`config.mk`:
```
export PLATFORM = asap7
export DESIGN_NAME = logic_basic_gray_counter
export DESIGN_NICKNAME = d
export VERILOG_FILES = /design/src/rtl/logic_basic_gray_counter_pkg.sv /design/src/rtl/logic_basic_binary2gray.sv /design/src/rtl/logic_basic_gray_counter.sv
export SDC_FILE = /design/constraint.sdc
export NUM_CORES = 1
export LEC_CHECK = 0
export ABC_AREA = 0
export BUFFER_PORTS_ARGS = -buffer_cell BUFx2_ASAP7_75t_R
export CORE_MARGIN = 0.5
export CORE_UTILIZATION = 28
export CORNER = TC
export CTS_CLUSTER_SIZE = 24
export DETAILED_ROUTE_END_ITERATION = 7
export GPL_ROUTABILITY_DRIVEN = 0
export SLEW_MARGIN = 20
export SYNTH_ARGS = -nofsm -noshare
export SYNTH_HDL_FRONTEND = slang
export SYNTH_SLANG_ARGS = --single-unit
```
`constraint.sdc`:
```
# times in ps, capacitances in fF
create_clock -name aclk -period 320 [get_ports aclk]
set_clock_uncertainty 15 [all_clocks]
set_input_delay 64 -clock aclk [delete_from_list [all_inputs] [get_ports aclk]]
set_output_delay 64 -clock aclk [all_outputs]
set_load 0.5 [all_outputs]
```
`src/rtl/logic_basic_gray_counter_pkg.sv`:
```
// Shared types and helpers for the Gray-code counter slice: step direction
// encoding and width-generic wrap detection on a zero-extended count word.
package logic_basic_gray_counter_pkg;

  localparam int GRAY_MAX_W = 32;

  typedef logic [GRAY_MAX_W-1:0] gray_word_t;

  typedef enum logic {
    DIR_UP   = 1'b0,
    DIR_DOWN = 1'b1
  } dir_e;

  function automatic gray_word_t width_mask(input int w);
    gray_word_t m;
    m = '0;
    for (int i = 0; i < GRAY_MAX_W; i++) begin
      if (i < w) m[i] = 1'b1;
    end
    return m;
  endfunction

  // An up step wraps from all-ones, a down step wraps from zero.
  function automatic logic step_wraps(input gray_word_t v, input int w, input dir_e d);
    gray_word_t m;
    m = width_mask(w);
    if (d == DIR_DOWN) return (v & m) == '0;
    return (v & m) == m;
  endfunction

endpackage

```
`src/rtl/logic_basic_binary2gray.sv`:
```
// Combinational binary to reflected-Gray converter; zero latency, no flow control.
module logic_basic_binary2gray #(
  parameter int WIDTH = 4
) (
  input  logic [WIDTH-1:0] bin,
  output logic [WIDTH-1:0] gray
);

  assign gray = bin ^ (bin >> 1);

endmodule

```
`src/rtl/logic_basic_gray_counter.sv`:
```
// Stream-driven Gray counter: each accepted rx beat steps the count and emits its Gray code one cycle later;
// rx stalls while a tx beat is held. Define LOGIC_BASIC_GRAY_COUNTER_DOWN_EN to add the dir (decrement) input.
module logic_basic_gray_counter
  import logic_basic_gray_counter_pkg::*;
#(
  parameter int               WIDTH       = 4,
  parameter logic [WIDTH-1:0] RESET_VALUE = '0
) (
  input  logic             aclk,
  input  logic             areset_n,
  input  logic             clear,
  input  logic             load,
  input  logic [WIDTH-1:0] load_value,
  input  logic             rx_tvalid,
  output logic             rx_tready,
  output logic             tx_tvalid,
  input  logic             tx_tready,
  output logic [WIDTH-1:0] tx_tdata,
  output logic [WIDTH-1:0] count,
  output logic [WIDTH-1:0] count_gray,
  output logic             wrap
`ifdef LOGIC_BASIC_GRAY_COUNTER_DOWN_EN
  ,
  input  logic             dir
`endif
);

  localparam logic [WIDTH-1:0] ONE = WIDTH'(1);

  logic [WIDTH-1:0] count_d, count_q;
  logic [WIDTH-1:0] count_gray_d, count_gray_q;
  logic [WIDTH-1:0] tx_tdata_d, tx_tdata_q;
  logic             tx_tvalid_d, tx_tvalid_q;
  logic             wrap_d, wrap_q;
  logic [WIDTH-1:0] step_cnt;
  logic [WIDTH-1:0] step_gray;
  logic             step;
  dir_e             step_dir;

`ifdef LOGIC_BASIC_GRAY_COUNTER_DOWN_EN
  assign step_dir = dir_e'(dir);
`else
  assign step_dir = DIR_UP;
`endif

  // Depends only on control inputs and registered state, never on rx_tvalid.
  assign rx_tready = areset_n & ~clear & ~load & (~tx_tvalid_q | tx_tready);
  assign step      = rx_tvalid & rx_tready;
  assign step_cnt  = (step_dir == DIR_DOWN) ? (count_q - ONE) : (count_q + ONE);

  logic_basic_binary2gray #(.WIDTH(WIDTH)) u_tx_b2g (
    .bin  (step_cnt),
    .gray (step_gray)
  );

  logic_basic_binary2gray #(.WIDTH(WIDTH)) u_cnt_b2g (
    .bin  (count_d),
    .gray (count_gray_d)
  );

  always_comb begin
    count_d     = count_q;
    tx_tvalid_d = tx_tvalid_q;
    tx_tdata_d  = tx_tdata_q;
    wrap_d      = 1'b0;
    if (!areset_n) begin
      count_d = RESET_VALUE;
    end else if (clear) begin
      count_d     = RESET_VALUE;
      tx_tvalid_d = 1'b0;
    end else begin
      if (tx_tvalid_q && tx_tready) tx_tvalid_d = 1'b0;
      if (load) begin
        count_d = load_value;
      end else if (step) begin
        count_d     = step_cnt;
        tx_tvalid_d = 1'b1;
        tx_tdata_d  = step_gray;
        wrap_d      = step_wraps(gray_word_t'(count_q), WIDTH, step_dir);
      end
    end
  end

  always_ff @(posedge aclk) begin
    if (!areset_n) begin
      count_q      <= RESET_VALUE;
      count_gray_q <= count_gray_d;
      tx_tvalid_q  <= 1'b0;
      tx_tdata_q   <= '0;
      wrap_q       <= 1'b0;
    end else begin
      count_q      <= count_d;
      count_gray_q <= count_gray_d;
      tx_tvalid_q  <= tx_tvalid_d;
      tx_tdata_q   <= tx_tdata_d;
      wrap_q       <= wrap_d;
    end
  end

  assign count      = count_q;
  assign count_gray = count_gray_q;
  assign tx_tvalid  = tx_tvalid_q;
  assign tx_tdata   = tx_tdata_q;
  assign wrap       = wrap_q;

endmodule

```
==> run summary, run 1 <==
Reg2Reg Setup Slack = 26 ps
Crit-path slowest cell = OR5x1
Crit path cell chain = NOR2x1 > OR5x1 > OR5x1 > AND3x2 > INVx2 > XNOR2x1
Most common cell after layout, fill and taps aside = BUFx2
Fraction of registers with async set/reset = 0%
Clock sink total = 14
Latest clock arrival within the worst-skew pair = 43 ps
DRT Pass-1 Iters = 2
Crit path max-delay family = simple AND/OR/NAND/NOR gates
CTS tree = built
Setup TNS = 0 ps
IO Count = 25
Worst path depth = 6
CTS H-tree lvls = 1
Post-Syn Area = 10.4 sq um
Row count = 22
Core Region = 35.6 sq um
Layout area overhead = 31.5%
P_int = 77.4 uW
Worst slack at placement = 9.96 ps
Routed WL = 173 microns
Post-CTS Resized = 0
WHS = 36.6 ps
Synth Net Count = 96
Ys flop type = DFFHQNx1
Status = completed
Post-synthesis register bit count = 14
CP Launch Type = flip-flop
DRC viols = 0
CTS Buffer Depth = 2
Number of port buffers = 24
Leakage = 0.0121 uW
Gr usage total = 4.67%
Warnings, synthesis = 1
Max cap viols = 0
Commonest cells after routing, fill and taps aside = BUFx2 (27), INVx1 (20), DFFHQNx1 (14)
Hold Crit Class = input pin to flip-flop
Layout net count = 125
Setup Fix Bufs, Post-CTS = 0
Mapped Cells = 86
First-pass GRT wire length = 292 microns
Max IR drop VDD = 2090 uV
Max Slew Vio Count = 0
Critical path type = flip-flop to flip-flop
RR Startpoint = tx_tvalid
Worst-Margin Slew = 65.9 ps
Final WS setup = 25.5 ps
Root Buffer = BUFx2
Per-cell routed wire length = 1.09 microns
Vias = 759
# setup viols final = 0
Data arrival time of the critical path = 309 ps
Number of CTS-inserted buffers = 3
Initial core utilization = 29.1%
Share of total power in the clock network = 31.5%
CP Capture Type = flip-flop
Fill cells = 194
Syn avg cell area = 0.121 sq um
Final worst-path cycle share = 92.0%
Buf/Inv on CP = 1
Flop pwr share = 54.2%
Most used cell, CP = OR5x1
# hold bufs at CTS = 0
Hold Path End = tx_tvalid
Relative slew margins = 79.4%
Via density = 4.80
Post-synth cell types = 23
RSZ-0062 raised after global routing = false
Layout cell share with drive strength beyond 1 = 43.9%
Max stage delay on crit path = 72 ps
HPWL after DPL = 145 microns
Final hold vios = 0
Die width = 7.08 microns
Hold_sp = tx_tready
Sw Pwr = 24.9 uW
Fin crit period = 294 ps
N_diodes = 0
Seq/Total Area, Yosys = 39.4%
Comb pwr share = 14.4%
Initial DRC Count = 4
Die H = 7.08 microns
Capturing point of the worst reg2reg path = count_gray[1]
Largest net degree at the start of global routing = 9
Congestion Overflow GR = 0
Sw Share = 24.3%
Cells on worst reg2reg path = 6
PwrDens = 7500 nW/um^2
Worst hold path cell count = 3
CTS clk-pin slew, worst paths = 27 ps
Worst EP required = 334 ps
Max frequency = 3400 MHz
Vias in the first global route = 743
Largest fanout on the critical path = 7
Final core occ = 38.3%
Post-route ant nets = 0
Die area = 50.2 sq um
final cells by class:
class                           count  area (sq um)  share of cell area [%]
Multi-Input combinational cell     46          4.84                    35.5
Timing Repair Buffer               28          2.10                    15.4
Inverter                           22         0.991                    7.27
Clock buffer                        4         0.335                    2.46
Tap cell                           44          1.28                    9.41
Sequential cell                    14          4.08                    29.9
power by group through the flow:
stage / Combinational, uW / Sequential, uW / Clock [uW]
2_1_floorplan: 9.38 / 57.2 / 0
3_3_place_gp: 14.7 / 57.6 / 0
3_5_place_dp: 14.8 / 57.6 / 0
4_1_cts: 14.8 / 55.4 / 33.0
5_1_grt: 15.6 / 55.5 / 34.7
6_report: 14.7 / 55.4 / 32.2
synthesized netlist by cell type, types with 2 or more instances:
cell type  count  share of area, %
OA21x2         4               3.9
AND2x2         2               1.7
OA211x2        7               7.9
NOR2x1         4               3.4
XNOR2x1        3               5.1
AND3x1         2               1.7
INVx1         20               8.4
BUFx6f         2               2.8
OR4x1          3               3.0
DFFHQNx1      14                39
OR5x1          2               2.3
AO21x1         2               1.7
INVx2          2               1.1
OR3x1          4               3.4
NAND2x1        7               5.9
tightest hold or removal path: stages:
cell and delay, ps:
BUFx2 14, NOR2x1 10, OA21x2 23
state kept, by name (all words and copies together), names as in the netlist:
name,count
count,4
count_gray,4
tx_tdata,4
tx_tvalid,1
wrap,1
cells by family after synthesis:
kind of cell / after synthesis / share of synthesized area (%)
AND/OR/NAND/NOR: 27 / 24.2
buffers and inverters: 26 / 13.9
AO/OA/AOI/OAI: 15 / 15.9
flip-flops: 14 / 39.4
XOR/XNOR: 4 / 6.61
worst max-delay path by stage:
stage / startpoint / end
6_report: tx_tvalid / count_gray[1]
5_1_grt: tx_tvalid / count_gray[1]
3_3_place_gp: tx_tready / count_gray[1]
4_1_cts: tx_tvalid / count_gray[1]
3_5_place_dp: tx_tready / count_gray[1]
2_1_floorplan: tx_tvalid / count_gray[1]
routing by layer:
layer	vias up	GRT usage, %	routed length (microns)
M5	0	2.06	7
M6	0	0	0
M1	329	-	-
M7	-	0	0
M3	35	8.03	74
M2	384	10.8	79
M4	11	2.19	11
through the flow:
| step | area, sq um | power [uW] | cells |
|---|---|---|---|
| 4_1_cts | 13.6 | 103 | 158 |
| 6_report | 13.6 | 102 | 158 |
| 3_3_place_gp | 13.3 | 72.3 | 154 |
| 3_5_place_dp | 13.3 | 72.4 | 154 |
| 2_1_floorplan | 10.4 | 66.6 | 86 |
| 5_1_grt | 13.6 | 106 | 158 |
Note: power is estimated with default switching activity, not from simulation.
==> run 2: changes to the inputs <==
--- a/config.mk
+++ b/config.mk
@@ -7,7 +7,7 @@
 export LEC_CHECK = 0
 export ABC_AREA = 0
 export BUFFER_PORTS_ARGS = -buffer_cell BUFx2_ASAP7_75t_R
-export CORE_MARGIN = 0.5
+export CORE_MARGIN = 1.5
 export CORE_UTILIZATION = 28
 export CORNER = TC
 export CTS_CLUSTER_SIZE = 24
==> constraint.sdc (replaced) <==
# times in ps, capacitances in fF
create_clock -name aclk -period 320 [get_ports aclk]
set_clock_uncertainty 15 [all_clocks]
set_input_delay 0 -clock aclk [delete_from_list [all_inputs] [get_ports aclk]]
set_output_delay 0 -clock aclk [all_outputs]
set_load 0.5 [all_outputs]
==> run summary, run 2 (synthesized netlist as in run 1, its figures left out) <==
Status = completed (unchanged)
M3 WL = 90 microns (was 74 microns)
Crit-path slowest cell = OR5x1 (unchanged)
Clock sink total = 14 (unchanged)
Number of port buffers = 24 (unchanged)
PwrDens = 7390 nW/um^2 (was 7500 nW/um^2)
Final worst-path cycle share = 94.1% (was 92.0%)
Largest net degree at the start of global routing = 11 (was 9)
Reg2Reg Setup Slack = 19 ps (was 26 ps)
Die width = 9.08 microns (was 7.08 microns)
Per-cell routed wire length = 1.27 microns (was 1.09 microns)
Layout area overhead = 35.9% (was 31.5%)
Post-route cell area = 14.1 sq um (was 13.6 sq um)
Fin crit period = 301 ps (was 294 ps)
Worst-Margin Slew = 75.6 ps (was 65.9 ps)
Leakage = 0.0124 uW (was 0.0121 uW)
M4 WL = 21 microns (was 11 microns)
Critical path type = flip-flop to flip-flop (unchanged)
CP Capture Type = flip-flop (unchanged)
Max cap viols = 0 (unchanged)
Setup TNS = 0 ps (unchanged)
Congestion Overflow GR = 0 (unchanged)
N_diodes = 0 (unchanged)
Worst EP required = 336 ps (was 334 ps)
Post-CTS Resized = 0 (unchanged)
# hold bufs at CTS = 11 (was 0)
Initial core utilization = 28.9% (was 29.1%)
HPWL after DPL = 174 microns (was 145 microns)
CTS H-tree lvls = 1 (unchanged)
Layout net count = 132 (was 125)
Worst setup startpoint = tx_tvalid (unchanged)
DRT Pass-1 Iters = 2 (unchanged)
Core Region = 35.9 sq um (was 35.6 sq um)
Setup Fix Bufs, Post-CTS = 0 (unchanged)
CTS tree = built (unchanged)
# setup viols final = 0 (unchanged)
Latest clock arrival within the worst-skew pair = 42 ps (was 43 ps)
Buf/Inv on CP = 1 (unchanged)
Die area = 82.5 sq um (was 50.2 sq um)
Most common cell after layout, fill and taps aside = BUFx2 (unchanged)
RR Startpoint = tx_tvalid (unchanged)
First-pass GRT wire length = 324 microns (was 292 microns)
Via density = 4.89 (was 4.80)
CTS clk-pin slew, worst paths = 27 ps (about the same)
Routed WL = 210 microns (was 173 microns)
Max IR drop VDD = 2020 uV (was 2090 uV)
Data arrival time of the critical path = 317 ps (was 309 ps)
DRC viols = 0 (unchanged)
Vias = 807 (was 759)
Row count = 22 (unchanged)
RSZ-0062 raised after global routing = false (unchanged)
CTS Buffer Depth = 2 (unchanged)
Max frequency = 3320 MHz (was 3400 MHz)
Hold Crit Class = input pin to flip-flop (unchanged)
Largest fanout on the critical path = 10 (was 7)
Root Buffer = BUFx2 (unchanged)
Crit path max-delay family = simple AND/OR/NAND/NOR gates (unchanged)
Placed Instances = 150 (was 154)
Worst hold path cell count = 5 (was 3)
Final hold vios = 0 (unchanged)
Die H = 9.08 microns (was 7.08 microns)
Layout cell share with drive strength beyond 1 = 47.1% (was 43.9%)
Vias in the first global route = 782 (was 743)
Worst path depth = 6 (unchanged)
Wire length on M2 = 83 microns (was 79 microns)
Number of CTS-inserted buffers = 3 (unchanged)
Max stage delay on crit path = 79 ps (was 72 ps)
CP Launch Type = flip-flop (unchanged)
Crit path cell chain = NOR2x1 > OR5x1 > OA211x2 > AO32x1 > BUFx2 > XNOR2x1 (was NOR2x1 > OR5x1 > OR5x1 > AND3x2 > INVx2 > XNOR2x1)
Placed inst area = 12.9 sq um (was 13.3 sq um)
IO Count = 25 (unchanged)
Initial DRC Count = 8 (was 4)
Cells on worst reg2reg path = 6 (unchanged)
Post-route ant nets = 0 (unchanged)
Capturing point of the worst reg2reg path = count_gray[0] (was count_gray[1])
Gr usage total = 3.22% (was 4.67%)
Layout Cells excl Fill = 165 (was 158)
Max Slew Vio Count = 0 (unchanged)
Worst setup path endpoint = count_gray[0] (was count_gray[1])
Commonest cells after routing, fill and taps aside = BUFx2 (38), INVx1 (20), DFFHQNx1 (14) (was BUFx2 (27), INVx1 (20), DFFHQNx1 (14))
Relative slew margins = 76.4% (was 79.4%)
## run 2: worst min path at each step
stage	endpoint	start	slack (ps)
floorplan	tx_tdata[3]	areset_n	-8
global placement	count[0]	load_value[0]	22
detailed placement	count[0]	load_value[0]	22
CTS	count_gray[0]	load_value[1]	2
global route	count_gray[0]	load_value[1]	3
finish	count_gray[0]	load_value[1]	3
## run 2: metal layers
| metal | vias to the layer above | share of wire, % | track usage [%] |
|---|---|---|---|
| M7 | - | 0 | 0 |
| M6 | 0 | 0 | 0 |
| M5 | 0 | 6.7 | 1.98 |
| M4 | 14 | 10 | 1.95 |
| M3 | 42 | 43 | 5.77 |
| M2 | 407 | 40 | 6.26 |
| M1 | 344 | - | - |
## run 2: worst min-delay path, stage by stage
cell and delay (ps):
BUFx2 15, INVx1 6, OR3x1 14, AND3x2 31
XNOR2x1 10
## run 2: per-stage QoR
| stage | worst slack [ps] | hold slack, ps | util [%] | total power (uW) |
|---|---|---|---|---|
| after global placement | 23.0 | 22.2 | 36.0 | 71.7 |
| after floorplan | 37.8 | -7.98 | - | 66.6 |
| after detailed placement | 19.3 | 21.8 | 36.0 | 71.8 |
| after global routing | 10.2 | 2.60 | 39.2 | 107 |
| final | 18.9 | 2.56 | 39.2 | 104 |
| after CTS | 19.2 | 2.25 | 39.2 | 105 |
## run 2: layout make-up
| class | count | area, sq um |
|---|---|---|
| Inverter | 22 | 0.991 |
| Timing Repair Buffer | 35 | 2.55 |
| Tap cell | 44 | 1.28 |
| Sequential cell | 14 | 4.08 |
| Multi-Input combinational cell | 46 | 4.84 |
| Clock buffer | 4 | 0.335 |
| Fill cell | 202 | 21.8 |
## run 2: power breakdown
group          total [uW]  switching (uW)  internal [uW]
sequential           55.4            1.40           54.0
combinational        15.9            7.03           8.91
clock                32.7            17.4           15.3
total                 104            25.8           78.2
